File: src/rtl/inst_queue_way0_pkg.sv
// inst_queue_way0_pkg: shared widths, NOP encoding and queue entry type for the way0 instruction queue
package inst_queue_way0_pkg;
  localparam int INST_W = 32;
  localparam int ADDR_PC_W = 32;
  localparam logic [INST_W-1:0] INST_NOP = 32'h00000013;
  typedef struct packed {
    logic [ADDR_PC_W-1:0] pc;
    logic [INST_W-1:0] inst;
  } inst_entry_t;
endpackage

File: src/rtl/inst_queue_mem.sv
// inst_queue_mem: DEPTH x 64 entry array, one write port, one asynchronous read port, no reset
// Ports: clk; we/waddr/wdata write port; raddr/rdata combinational read port.
module inst_queue_mem
  import inst_queue_way0_pkg::*;
#(
  parameter int DEPTH = 4,
  localparam int ADDR_W = $clog2(DEPTH)
) (
  input  logic              clk,
  input  logic              we,
  input  logic [ADDR_W-1:0] waddr,
  input  inst_entry_t       wdata,
  input  logic [ADDR_W-1:0] raddr,
  output inst_entry_t       rdata
);
  inst_entry_t mem [DEPTH];
  always_ff @(posedge clk)
    if (we) mem[waddr] <= wdata;
  assign rdata = mem[raddr];
endmodule

File: src/rtl/inst_queue_way0.sv
// inst_queue_way0: in-order {pc, inst} FIFO between way0 fetch and way0 decode, flushed on redirect
// Ports: clk, rst (async, active-high); flush_i empties the queue and blocks this cycle's push;
//   fetchValid_i/fetchInst_i/fetchAddr_i/fetchReady_o push side;
//   decValid_o/decInst_o/decAddr_o/decReady_i pop side (NOP and 0 when nothing valid);
//   count_o occupancy 0..DEPTH.
// Define INST_QUEUE_BYPASS_EN to forward fetch straight to decode when the queue is empty.
module inst_queue_way0
  import inst_queue_way0_pkg::*;
#(
  parameter int DEPTH = 4,
  localparam int ADDR_W = $clog2(DEPTH)
) (
  input  logic                 clk,
  input  logic                 rst,
  input  logic                 flush_i,
  input  logic                 fetchValid_i,
  input  logic [INST_W-1:0]    fetchInst_i,
  input  logic [ADDR_PC_W-1:0] fetchAddr_i,
  output logic                 fetchReady_o,
  output logic                 decValid_o,
  output logic [INST_W-1:0]    decInst_o,
  output logic [ADDR_PC_W-1:0] decAddr_o,
  input  logic                 decReady_i,
  output logic [ADDR_W:0]      count_o
);
  localparam logic [ADDR_W:0] cnt_full = (ADDR_W+1)'(DEPTH);
  logic [ADDR_W-1:0] wr_ptr, rd_ptr;
  logic [ADDR_W:0] count;
  logic empty, byp, byp_take, push, pop, do_push, do_pop;
  inst_entry_t head, wr_entry;
  assign empty = count == '0;
  assign fetchReady_o = count != cnt_full;
`ifdef INST_QUEUE_BYPASS_EN
  assign byp = empty & fetchValid_i & ~flush_i;
`else
  assign byp = 1'b0;
`endif
  assign decValid_o = ~empty | byp;
  assign decInst_o = ~empty ? head.inst : byp ? fetchInst_i : INST_NOP;
  assign decAddr_o = ~empty ? head.pc : byp ? fetchAddr_i : '0;
  assign push = fetchValid_i & fetchReady_o & ~flush_i;
  assign pop = decValid_o & decReady_i & ~flush_i;
  // A forwarded instruction taken by decode never touches storage or pointers.
  assign byp_take = byp & decReady_i;
  assign do_push = push & ~byp_take;
  assign do_pop = pop & ~byp_take;
  assign wr_entry = '{pc: fetchAddr_i, inst: fetchInst_i};
  assign count_o = count;
  always_ff @(posedge clk or posedge rst)
    if (rst) begin
      wr_ptr <= '0;
      rd_ptr <= '0;
      count <= '0;
    end else if (flush_i) begin
      wr_ptr <= '0;
      rd_ptr <= '0;
      count <= '0;
    end else begin
      if (do_push) wr_ptr <= wr_ptr + 1'b1;
      if (do_pop) rd_ptr <= rd_ptr + 1'b1;
      count <= (do_push & ~do_pop) ? count + 1'b1 : (do_pop & ~do_push) ? count - 1'b1 : count;
    end
  inst_queue_mem #(.DEPTH(DEPTH)) u_mem (
    .clk  (clk),
    .we   (do_push),
    .waddr(wr_ptr),
    .wdata(wr_entry),
    .raddr(rd_ptr),
    .rdata(head)
  );
endmodule

File: config.mk
export PLATFORM = ihp-sg13g2
export DESIGN_NAME = inst_queue_way0
export DESIGN_NICKNAME = d
export VERILOG_FILES = /design/src/rtl/inst_queue_way0_pkg.sv /design/src/rtl/inst_queue_mem.sv /design/src/rtl/inst_queue_way0.sv
export SDC_FILE = /design/constraint.sdc
export NUM_CORES = 1
export LEC_CHECK = 0
export BUFFER_PORTS_ARGS = -buffer_cell sg13g2_buf_4
export CORE_MARGIN = 30
export CORE_UTILIZATION = 58
export CTS_CLUSTER_SIZE = 4
export DETAILED_ROUTE_END_ITERATION = 10
export PLACE_DENSITY = 0.84
export REMOVE_ABC_BUFFERS = 1
export SYNTH_ARGS = -nofsm -noshare
export SYNTH_HDL_FRONTEND = slang
export SYNTH_SLANG_ARGS = --single-unit
File: constraint.sdc
create_clock -name clk -period 1.6 [get_ports clk]
set_input_delay 0.16 -clock clk [delete_from_list [all_inputs] [get_ports clk]]
set_output_delay 0.16 -clock clk [all_outputs]
set_load 0.005 [all_outputs]
# --- Word-level counts from Yosys, hierarchy flattened ---
# Memories as Yosys holds them, arrays and structs flattened.
# Index checks and enable logic that the tools add are counted.
op_classes:
  order_cmp: 0
  mux: 11
  n_eq_ne: 1
  n_mul: 0
  shift: 0
  reduce_logical: 4
  div: 0
  add_sub_neg: 4
  n_bitwise: 10
op_table:
  columns: ["cell", "n"]
  rows:
  - ["$mux 32", 2]
  - ["$mux 3", 3]
  - ["$mux 2", 4]
  - ["$and 1x1->1", 6]
  - ["$add 2x1->2 const B", 2]
  - ["$not 1->1", 4]
  - ["$reduce_bool 2->1", 2]
  - ["$add 3x1->3 const B", 1]
  - ["$logic_not 3->1", 1]
  - ["$ne 3x3->1 const B", 1]
  - ["$reduce_bool 3->1", 1]
  - ["$sub 3x1->3 const B", 1]
  - ["$mux 1", 2]
totals:
  mem_bits_rw: 256
  romBits: 0
  wordCells: 34
  ff_bits: 7
  input_bits: 69
  memories: 1
  latchBits: 0
  out_inout_bits: 69
memory_table:
  columns: ["name", "words", "word_bits", "read_ports", "rd_clocked_by_memory_dff", "write_ports", "line", "text"]
  rows:
  - ["u_mem.mem", 4, 64, 1, 0, 1, "inst_queue_mem.sv:16", "inst_entry_t mem [DEPTH];"]

# --- Logic depth before layout (Yosys ltp) ---
# Gate-level depths: netlist of run 1.
depth:
  ltp_word: 8
  depth_mapped: 9

# --- Modules after synthesis ---
# Synthesis of run 1 repeated with hierarchy kept, for this count alone.
hier_totals:
  hier_cells: 753
  area_unflattened_um2: 22547.5
modules_own_cells:
  columns: ["module", "area_per_inst_um2", "seq_area_each_um2", "n_inst", "cells_per_inst"]
  rows:
  - ["inst_queue_mem", 20989.0, 12541.1, 1, 625]
  - ["inst_queue_way0", 1558.6, 342.9, 1, 128]

# --- Worst setup path after synthesis of run 1 ---
# No wires, ideal clock.
synth_path:
  kind: "flip-flop to flip-flop"
  startpoint: "register count[0] (netlist: count_o[0])"
  endpoint: "memory u_mem.mem[1][14] in the netlist's numbering"
  stages_incl_launch_ff: 10
  setup_slack_ns: 0.417
  required_ns: 1.482
  period_less_slack_ns: 1.183
  arrival_ns: 1.065
  path_cell_list: "dfrbpq_1 -> buf_16 -> nand2b_1 -> o21ai_1 -> buf_4 -> or4_1 -> buf_8 -> buf_16 -> buf_16 -> mux2_1"
synth_between:
  elab_chain_len: 5
synth_rtl:
  columns: ["item", "line", "text"]
  rows:
  - ["start: declaration", "inst_queue_way0.sv:28", "logic [ADDR_W:0] count;"]
  - ["start signal: assignment", "inst_queue_way0.sv:61", "count <= (do_push & ~do_pop) ? count + 1'b1 : (do_pop & ~do_push) ? count - 1'b1 : count;"]
  - ["$ne 3x3->1", "inst_queue_way0.sv:32", "assign fetchReady_o = count != cnt_full;"]
  - ["$and 1x1->1 (2 in series)", "inst_queue_way0.sv:41", "assign push = fetchValid_i & fetchReady_o & ~flush_i;"]
  - ["$mux 1", "inst_queue_mem.sv:18", "if (we) mem[waddr] <= wdata;"]
  - ["$mux 1 (not written as such)", "inst_queue_mem.sv:18", null]
  - ["end: declaration", "inst_queue_mem.sv:16", null]
# Every way passes these cells.

# --- Worst setup path in the final report of run 1 ---
layout_path:
  startpoint: "register count[2] (netlist: count_o[2])"
  endpoint: "memory u_mem.mem[2][20] in the netlist's numbering"
# Same word-level chain as after synthesis.

==> results of run 1 <==
synth_stat cells (all sizes together):
master / number
a21oi: 2
a221oi: 2
and2: 62
and3: 1
buf: 57
dfrbpq: 263
inv: 6
mux2: 257
mux4: 64
nand2: 4
nand2b: 1
nand3: 2
nor2: 6
nor2b: 5
nor3: 1
nor4: 3
o21ai: 3
or2: 3
or3: 2
or4: 2
tiehi: 1
xnor2: 1
xor2: 2
report_power, final:
group          internal [mW]  switching (mW)
Sequential              11.3           0.700
Clock                   8.71            2.92
Combinational           1.80           0.858
what timing repair did:
| action | in CTS | in global routing |
|---|---|---|
| hold buffers | 64 | 0 |
| resized for setup | 15 | 15 |
| endpoints found under the setup margin | 61 | 50 |
| setup buffers | 1 | 3 |
| pin swaps | 1 | 1 |
| hold endpoints to repair | 254 | 0 |
state kept, by name, summed over array words and instances, names as in the netlist:
name       count
count_o        3
rd_ptr         2
u_mem.mem    256
wr_ptr         2
per-stage QoR:
step	hold WS, ps	TNS, ps	setup slack, ps
global route	32.2	-1.26	-1.16
CTS	3.60	0	3.25
finish	35.6	0	88.3
floorplan	213	-291950	-1480
global placement	308	0	176
detailed placement	309	0	177
final cells by class:
type,count,share of cell area [%]
repair buffers,297,13.3
clock inverters,1,0.0173
flip-flops and latches,263,41.0
multi-input cells,423,25.8
clock buffers,97,13.9
inverters,6,0.121
tie cells,256,5.91
kinds of logic (layout without fill, tap and decap cells):
family,after synthesis,after routing,synth area share [%]
other,1,256,0.0325
xor gates and xnor gates,3,3,0.195
DFF,263,263,57.7
muxes,321,321,31.9
AOI/OAI and AO/OA,7,7,0.333
and+or+nand+nor,92,92,3.93
buffers and inverters,63,401,5.95
worst max-delay path: cells and delay by family, from the launching register on:
family | cells | cell delay [ps]
AO/OA/AOI/OAI | 1 | 170
flip-flops | 1 | 250
multiplexers | 1 | 210
AND/OR/NAND/NOR | 2 | 260
buffers and inverters | 3 | 490
path summary, 6_finish.rpt:
check	depth (start not counted)	startpoint	endpoint	slack (ps)
max	7	count_o[2]	u_mem.mem[2][20]	90
min	3	decReady_i	count_o[1]	40
max reg2reg	7	count_o[2]	u_mem.mem[2][20]	90
min reg2reg	1	u_mem.mem[1][34]	u_mem.mem[1][34]	310
max in group asynchronous	2	rst	rd_ptr[1]	1410
min in group asynchronous	2	rst	count_o[2]	160
per-layer routing:
| layer | vias up | GRT usage, % | wire length [um] | share of wire (%) |
|---|---|---|---|---|
| Metal5 | - | 0 | 11 | 0.025 |
| Metal4 | 4 | 0.217 | 774 | 1.8 |
| Metal2 | 3604 | 23.4 | 25600 | 58 |
| Metal1 | 3961 | - | - | - |
| Metal3 | 84 | 13.3 | 17800 | 40 |
==> metrics.txt, run 1 <==
die width=approximately 260 um; Die Y=between 200 and 300 um; mean routed wirelength per cell=~33 um; Fin. Hold Viols=0; max-fanout violation count=1; Post-DP HPWL=about 30000 um; arrival time of the worst setup path=~1800 ps; Final Skew=between 6 and 7 ps; CP max stage delay=around 250 ps; share of the synthesized area in the top cell type=57.7%; vias per inst=around 5.7; crit path max-delay cell type=dfrbpq_1; Final Net Count=about 1400; CTS clock-pin slew for the worst setup and hold paths=20 ps; via count=roughly 7700; Worst Tran Pin Value=~310 ps; total track usage=around 9%; CORE AREA=roughly 38000 um^2; antenna violations before repair=0; cell mode on critical path=buf_1; ANT nets after route=0; Setup Crit Path Kind=flop to flop; Seq/Total Area, Yosys=57.7%; io pins=roughly 140; final std cells w/o fill=about 1300; maxcap violations=0; commonest non-fill, non-tap cell in the layout=dfrbpq_1; Pins Over Slew Limit=0; multi-input combinational cell area=just over 8000 um^2; H-Tree Depth=4; synthesized flop and latch total=263; worst endpoint required time=1860 ps; tapcell count=0; num rows=around 50; final instance area=31500 um^2; area grow syn2layout=40.9%; first-pass GRT wire length=67300 um; failing checks=max-fanout violations; Pleak=between 700 and 800 nW; FMAX=around 0.66 GHz; share of layout cells above drive strength 1=roughly 23%; largest net degree at the start of global routing=17; final cell utilization of the core=between 80% and 90%; worst hold path class=input pin to flop; Yosys warnings=1; # DRC=0; I/O Buffers=around 140; GRT overflow=0; mapped cell area=22300 um^2; dpl cells=between 1000 and 1500; run status=finished, violations left; Yosys top cell by area=dfrbpq_1; drt total wl=around 44000 um; FF+latch area=~13000 um^2; most frequent cells in the layout=262 x dfrbpq_1, 256 x tiehi, 252 x mux2_1; Starting Density=between 50% and 60%; count of cell types in the netlist=31; n_diodes=0; VDD IR-drop max=approximately 0.019 V; # setup viols final=0; Num Clock Sinks=around 260; total power=approximately 26 mW; CTS tree=built; Inserted Clock Buffers=83; Root Buffer=buf_8; CP Max Fanout=8; GP Congestion=0.511; post-layout min period=1510 ps; Initial DRC Count=about 340; worst relative slew slack=between 80 and 90%; Pre-antenna DRT Iters=4; crit share post-route=a little over nine tenths; vias in the first global route=8708; pwr/cell area=about 840 nW/um^2; crit path cell chain=nand2b_1 -> o21ai_1 -> buf_1 -> nor4_2 -> buf_1 -> buf_2 -> mux2_1; Bufs on Longest Clock Path=3; clock latency on the worst-skew pair=390 ps; fill count=~1100; CP endpoint kind=flop; Avg Inst Size Synth=approximately 30 um^2; placed inst area=25800 um^2; die area=between 60000 and 70000 um^2; Syn Inst Count=750; largest cells by area after synthesis=dfrbpq_1 58%, mux2_1 20%, mux4_1 11%; CP startpoint kind=flop
Power figures use the tool's default switching activity.
==> run 2, diff against run 1 <==
--- a/config.mk
+++ b/config.mk
@@ -6,10 +6,12 @@
 export NUM_CORES = 1
 export LEC_CHECK = 0
 export BUFFER_PORTS_ARGS = -buffer_cell sg13g2_buf_4
+export CAP_MARGIN = 20
 export CORE_MARGIN = 30
 export CORE_UTILIZATION = 58
 export CTS_CLUSTER_SIZE = 4
 export DETAILED_ROUTE_END_ITERATION = 10
+export MAX_ROUTING_LAYER = Metal4
 export PLACE_DENSITY = 0.84
 export REMOVE_ABC_BUFFERS = 1
 export SYNTH_ARGS = -nofsm -noshare
==> metrics.txt, run 2 (synthesis gave the netlist of run 1 again) <==
Starting Density=59.1% (unchanged); GRT overflow=0 (unchanged); vias in the first global route=8749 (+0.47%); largest register by flop count=u_mem.mem; Die Y=256 um (unchanged); cell mode on critical path=buf_4; most frequent cells in the layout=262 x dfrbpq_1, 256 x tiehi, 252 x mux2_1; Min-Delay Path Depth=3 (unchanged); Inserted Clock Buffers=83 (unchanged); CTS tree=built; Final Net Count=1399 (unchanged); worst hold path class=input pin to flop; # DRC=0 (unchanged); R2R depth=7 (unchanged); commonest non-fill, non-tap cell in the layout=dfrbpq_1; Root Buffer=buf_8; worst reg-to-reg setup slack=100 ps (about the same); first-pass GRT wire length=67500 um (+0.35%); via count=7668 (+0.20%); Metal4 wire len=768 um (-0.78%); Setup Crit Path Kind=flop to output pin; tapcell count=0 (unchanged); max reg flops=256 (unchanged); Pleak=761 nW (about the same); failing checks=max-fanout violations; Pins Over Slew Limit=0 (unchanged); io pins=138 (unchanged); I/O Buffers=137 (unchanged); final cell utilization of the core=83.4% (about the same); antenna violations before repair=0 (unchanged); worst endpoint required time=1440 ps (-420 ps); Worst Tran Pin Value=301 ps (-4.67 ps); crit path launch=rd_ptr[0]; crit path to=decAddr_o[8]; Metal2 WL=25700 um (+0.43%); maxcap violations=0 (unchanged); die width=256 um (unchanged); Pre-antenna DRT Iters=4 (unchanged); VDD IR-drop max=0.0185 V (-0.11%); share of layout cells above drive strength 1=22.9% (-0.074 points); CP max stage delay=260 ps (about the same); n_diodes=0 (unchanged); largest net degree at the start of global routing=17 (unchanged); Num Clock Sinks=263 (unchanged); worst r2r src=count_o[2]; routed wl Metal3=17800 um (-0.19%); crit path cell chain=buf_8 -> buf_4 -> mux4_1 -> and2_1 -> buf_4; DP Worst Slack=177 ps (unchanged); total power=26.3 mW (about the same); Initial DRC Count=383 (+12%); Fin. Hold Viols=0 (unchanged); min setup slack post-route=88.3 ps (+0.000300 ps); arrival time of the worst setup path=1350 ps (-420 ps); die area=65600 um^2 (unchanged); pwr/cell area=835 nW/um^2 (about the same); CP endpoint kind=output pin; CP startpoint kind=flop; worst relative slew slack=88.0% (+0.19 points); RSZ-0062 raised after global routing=false; total track usage=12.4% (+3.4 points); crit share post-route=94.5% (about the same); CORE AREA=37800 um^2 (unchanged); drt total wl=44300 um (+0.13%); post-layout min period=1510 ps (-0.000300 ps); Post-DP HPWL=30100 um (unchanged); GP Congestion=0.634 (+24%); # setup viols final=0 (unchanged); clock latency on the worst-skew pair=390 ps (about the same); CP Max Fanout=8 (unchanged); ANT nets after route=0 (unchanged); FMAX=0.662 GHz (unchanged); reg2reg end=u_mem.mem[2][20]; Bufs on Longest Clock Path=3 (unchanged); area grow syn2layout=41.0% (about the same); Final Skew=7.28 ps (+0.911 ps); mean routed wirelength per cell=33.0 um (+0.13%); max-fanout violation count=1 (unchanged); CTS clock-pin slew for the worst setup and hold paths=20 ps (about the same); Fin Setup TNS=0 ps (unchanged); crit path max-delay cell type=mux4_1; run status=finished, violations left; H-Tree Depth=4 (unchanged); num rows=51 (unchanged); vias per inst=5.71 (+0.20%)
-- run 2: cell count changes in the layout (fill, tap and decap cells not counted) --
cell,previous run,this run
buf_2,31,29
buf_8,20,21
buf_1,33,34
-- run 2: layer usage --
layer	GRT usage, %	vias up	part of all wire, %
Metal3	13.2	90	40
Metal5	-	-	0
Metal2	23.5	3614	58
Metal4	0.223	0	1.7
Metal1	-	3964	-
-- run 2: cell type report --
cell class              count  area (um^2)
repair buffers            297         4200
clock inverters             1         5.44
fillers                  1072         6280
inverters                   6         38.1
multi-input cells         423         8100
clock buffers              97         4380
tie cells                 256         1860
flip-flops and latches    263        12900
-- run 2: what timing repair did --
| item | 4_1_cts | 5_1_grt |
|---|---|---|
| setup endpoints to repair | 61 | 51 |
| pin swaps | 1 | 1 |
| hold buffers | 64 | 0 |
| hold endpoints to repair | 254 | 0 |
| resized for setup | 15 | 16 |
| setup buffers | 1 | 3 |
-- run 2: power by group --
group	internal, mW	switching [mW]
Clock	8.71	2.91
Sequential	11.3	0.698
Combinational	1.80	0.860
Total	21.8	4.47
-- run 2: worst max-delay path: cells and delay by family (launching register included) --
kind / cells / cell delay (ps)
flip-flops: 1 / 230
buffers and inverters: 3 / 370
AND/OR/NAND/NOR: 1 / 90
multiplexers: 1 / 260
-- run 2: how the worst min path moves through the flow --
| stage | startpoint | end | slack (ps) |
|---|---|---|---|
| 4_1_cts | decReady_i | count_o[1] | 4 |
| 5_1_grt | decReady_i | count_o[1] | 7 |
| 6_report | decReady_i | count_o[1] | 20 |
| 2_1_floorplan | flush_i | count_o[0] | 210 |
| 3_5_place_dp | u_mem.mem[1][15] | u_mem.mem[1][15] | 310 |
| 3_3_place_gp | u_mem.mem[0][33] | u_mem.mem[0][33] | 310 |
-- run 2: metrics by stage --
| step | instance area, um^2 | hold WS (ps) | instances |
|---|---|---|---|
| final | 31500 | 21.5 | 1343 |
| after global routing | 31500 | 7.39 | 1343 |
| after CTS | 31300 | 3.60 | 1340 |
| after detailed placement | 25800 | 309 | 1178 |
| after global placement | 25800 | 308 | 1178 |
| after floorplan | 22900 | 213 | 948 |
==> run 3, diff against run 2 <==
--- a/config.mk
+++ b/config.mk
@@ -5,10 +5,10 @@
 export SDC_FILE = /design/constraint.sdc
 export NUM_CORES = 1
 export LEC_CHECK = 0
+export ABC_AREA = 1
 export BUFFER_PORTS_ARGS = -buffer_cell sg13g2_buf_4
-export CAP_MARGIN = 20
 export CORE_MARGIN = 30
-export CORE_UTILIZATION = 58
+export CORE_UTILIZATION = 59
 export CTS_CLUSTER_SIZE = 4
 export DETAILED_ROUTE_END_ITERATION = 10
 export MAX_ROUTING_LAYER = Metal4
==> metrics.txt, run 3 <==
tapcell count=0 (unchanged); n_diodes=0 (unchanged); Final Skew=5.82 ps (-1.45 ps); vias in the first global route=11600 (+33%); Pins Over Slew Limit=0 (unchanged); total track usage=13.9% (+1.5 points); share of layout cells above drive strength 1=16.9% (-6.1 points); io pins=138 (unchanged); largest register by flop count=u_mem.mem; worst endpoint required time=1440 ps (about the same); RSZ-0062 raised after global routing=true; Root Buffer=buf_8; Bufs on Longest Clock Path=3 (unchanged); run status=finished, violations left; FF+latch area=12900 um^2 (about the same); CP endpoint kind=output pin; Final Net Count=2114 (+51%); total power=32.9 mW (+25%); largest cells by area after synthesis=dfrbpq_1 55%, o21ai_1 13%, nand2_1 8.4%; Starting Density=59.9% (+0.79 points); Pre-antenna DRT Iters=5 (+1); Syn Inst Count=1449 (+93%); synthesized flop and latch total=263 (unchanged); GP Congestion=0.666 (+5.0%); CP Max Fanout=8 (unchanged); antenna violations before repair=0 (unchanged); area grow syn2layout=39.1%; I/O Buffers=137 (unchanged); drt total wl=53500 um (+21%); Num Clock Sinks=263 (unchanged); ANT nets after route=0 (unchanged); crit share post-route=97.4% (+2.9 points); Seq/Total Area, Yosys=55.2% (-2.5 points); fill count=1311 (+22%); largest net degree at the start of global routing=17 (unchanged); via count=12000 (+56%); CP startpoint kind=flop; Initial DRC Count=856 (+120%); pwr/cell area=1010 nW/um^2 (+21%); commonest non-fill, non-tap cell in the layout=o21ai_1; max-fanout violation count=1 (unchanged); # setup viols final=0 (unchanged); worst relative slew slack=90.9% (+2.9 points); WHS=18.7 ps (-2.80 ps); count of cell types in the netlist=20 (-35%); most frequent cell after synthesis=o21ai_1; vias per inst=5.82 (+2.0%); Inserted Clock Buffers=83 (unchanged); top cells by count, synth=326 x o21ai_1, 269 x nand2_1, 263 x dfrbpq_1; CTS clock-pin slew for the worst setup and hold paths=20 ps (about the same); clock latency on the worst-skew pair=390 ps (about the same); Fin Setup TNS=0 ps (unchanged); crit path launch=rd_ptr[0]; mean routed wirelength per cell=26.0 um (-21%); num rows=52 (+2.0%); FMAX=0.642 GHz (-3.0%); arrival time of the worst setup path=1400 ps (+50 ps); worst r2r src=count_o[0]; Post-DP HPWL=35900 um (+19%); first-pass GRT wire length=79700 um (+18%); Die Y=259 um (+1.1%); post-layout min period=1560 ps (+46.9 ps); multi-input combinational cell area=8150 um^2 (+0.54%); Pleak=737 nW (-3.2%); die width=259 um (+1.1%); Worst Tran Pin Value=227 ps (-73.8 ps); Setup Crit Path Kind=flop to output pin; Fin. Hold Viols=0 (unchanged); die area=67000 um^2 (+2.2%); mapped cell area=23300 um^2 (+4.6%); VDD IR-drop max=0.0190 V (+2.3%); worst hold path class=input pin to flop; Yosys warnings=1 (unchanged); Yosys top cell by area=dfrbpq_1; H-Tree Depth=4 (unchanged); worst hold start=fetchAddr_i[0]; share of the synthesized area in the top cell type=55.2% (-2.5 points); CORE AREA=39000 um^2 (+3.2%); most frequent cells in the layout=326 x o21ai_1, 268 x nand2_1, 261 x dfrbpq_1; max reg flops=256 (unchanged); CTS tree=built; maxcap violations=0 (unchanged); failing checks=max-fanout violations; GRT overflow=0 (unchanged); # DRC=0 (unchanged); Most used DFF post-synth=dfrbpq_1; Avg Inst Size Synth=16.1 um^2 (-46%)
[run 3: cell types whose count changed after synthesis, moves of 5 or more]
cell      before  now
and2_1        62    0
mux2_1       252    0
buf_1         15   41
mux4_1        64    0
nand2b_1       1  122
buf_16        15    0
mux2_2         5    0
o21ai_1        3  326
buf_8         15   49
inv_1          6  137
a21oi_1        2  131
buf_2          4   13
nand2_1        4  269
nand3_1        2   72
[run 3: final timing paths]
kind | end | slack, ps | depth (start not counted)
worst max-delay path | decAddr_o[9] | 40 | 7
worst max register to register | u_mem.mem[3][17] | 80 | 9
worst min-delay path | u_mem.mem[3][32] | 20 | 3
max in group asynchronous | rd_ptr[0] | 1410 | 2
worst min register to register | u_mem.mem[0][17] | 290 | 2
min in group asynchronous | count_o[2] | 160 | 2
[run 3: worst max-delay path, stage by stage (launching register included)]
cell and delay [ps]:
dfrbpq_2 230, buf_2 140, buf_4 150, buf_4 130, nand2b_1 90, nand3_1 100, a21oi_2 80, buf_4 90
[run 3: area by class of cell]
cell class / count / area share (%)
clock buffer: 97 / 13.5
clock inverter: 1 / 0.0168
inverter: 139 / 2.42
multi-input combinational: 936 / 25.1
sequential: 263 / 39.7
tie: 256 / 5.72
timing repair buffer: 366 / 13.6
[run 3: logic make-up (layout without fill, tap and decap cells)]
family	after synthesis	after routing	synth area share (%)
buffers and inverters	249	603	10.4
AO/OA/AOI/OAI	460	460	17.9
other	1	256	0.0311
flip-flops	263	263	55.2
AND/OR/NAND/NOR	476	476	16.4
[run 3: power breakdown]
group          total, mW  internal (mW)  switching, mW
Clock               11.6           8.71           2.89
Sequential          13.9           12.9           1.04
Combinational       7.34           3.53           3.81
Total               32.9           25.1           7.74
[run 3: repair_timing]
item / CTS / global route
setup buffers: 0 / 8
gates resized for setup: 30 / 54
endpoints found under the hold margin: 66 / 4
setup endpoints to repair: 63 / 55
hold buffers: 28 / 3
pin swaps: 2 / 9
gates cloned: 0 / 0
[run 3: through the flow]
step | setup slack, ps | instances | area [um^2] | util, %
final | 41.4 | 2058 | 32500 | 83.4
after global routing | -50.8 | 2058 | 32500 | 83.4
after CTS | 0.571 | 2047 | 32100 | 82.4
after detailed placement | 134 | 1921 | 27200 | 69.8
after global placement | 253 | 1919 | 27200 | 69.7
after floorplan | -1920 | 1594 | 23500 | -
[run 3: routing by layer]
| layer | global-route usage (%) | up-vias | routed length, um |
|---|---|---|---|
| Metal5 | - | - | 0 |
| Metal4 | 0.593 | 0 | 3620 |
| Metal3 | 14.3 | 615 | 21400 |
| Metal2 | 26.6 | 5458 | 28500 |
| Metal1 | - | 5914 | - |
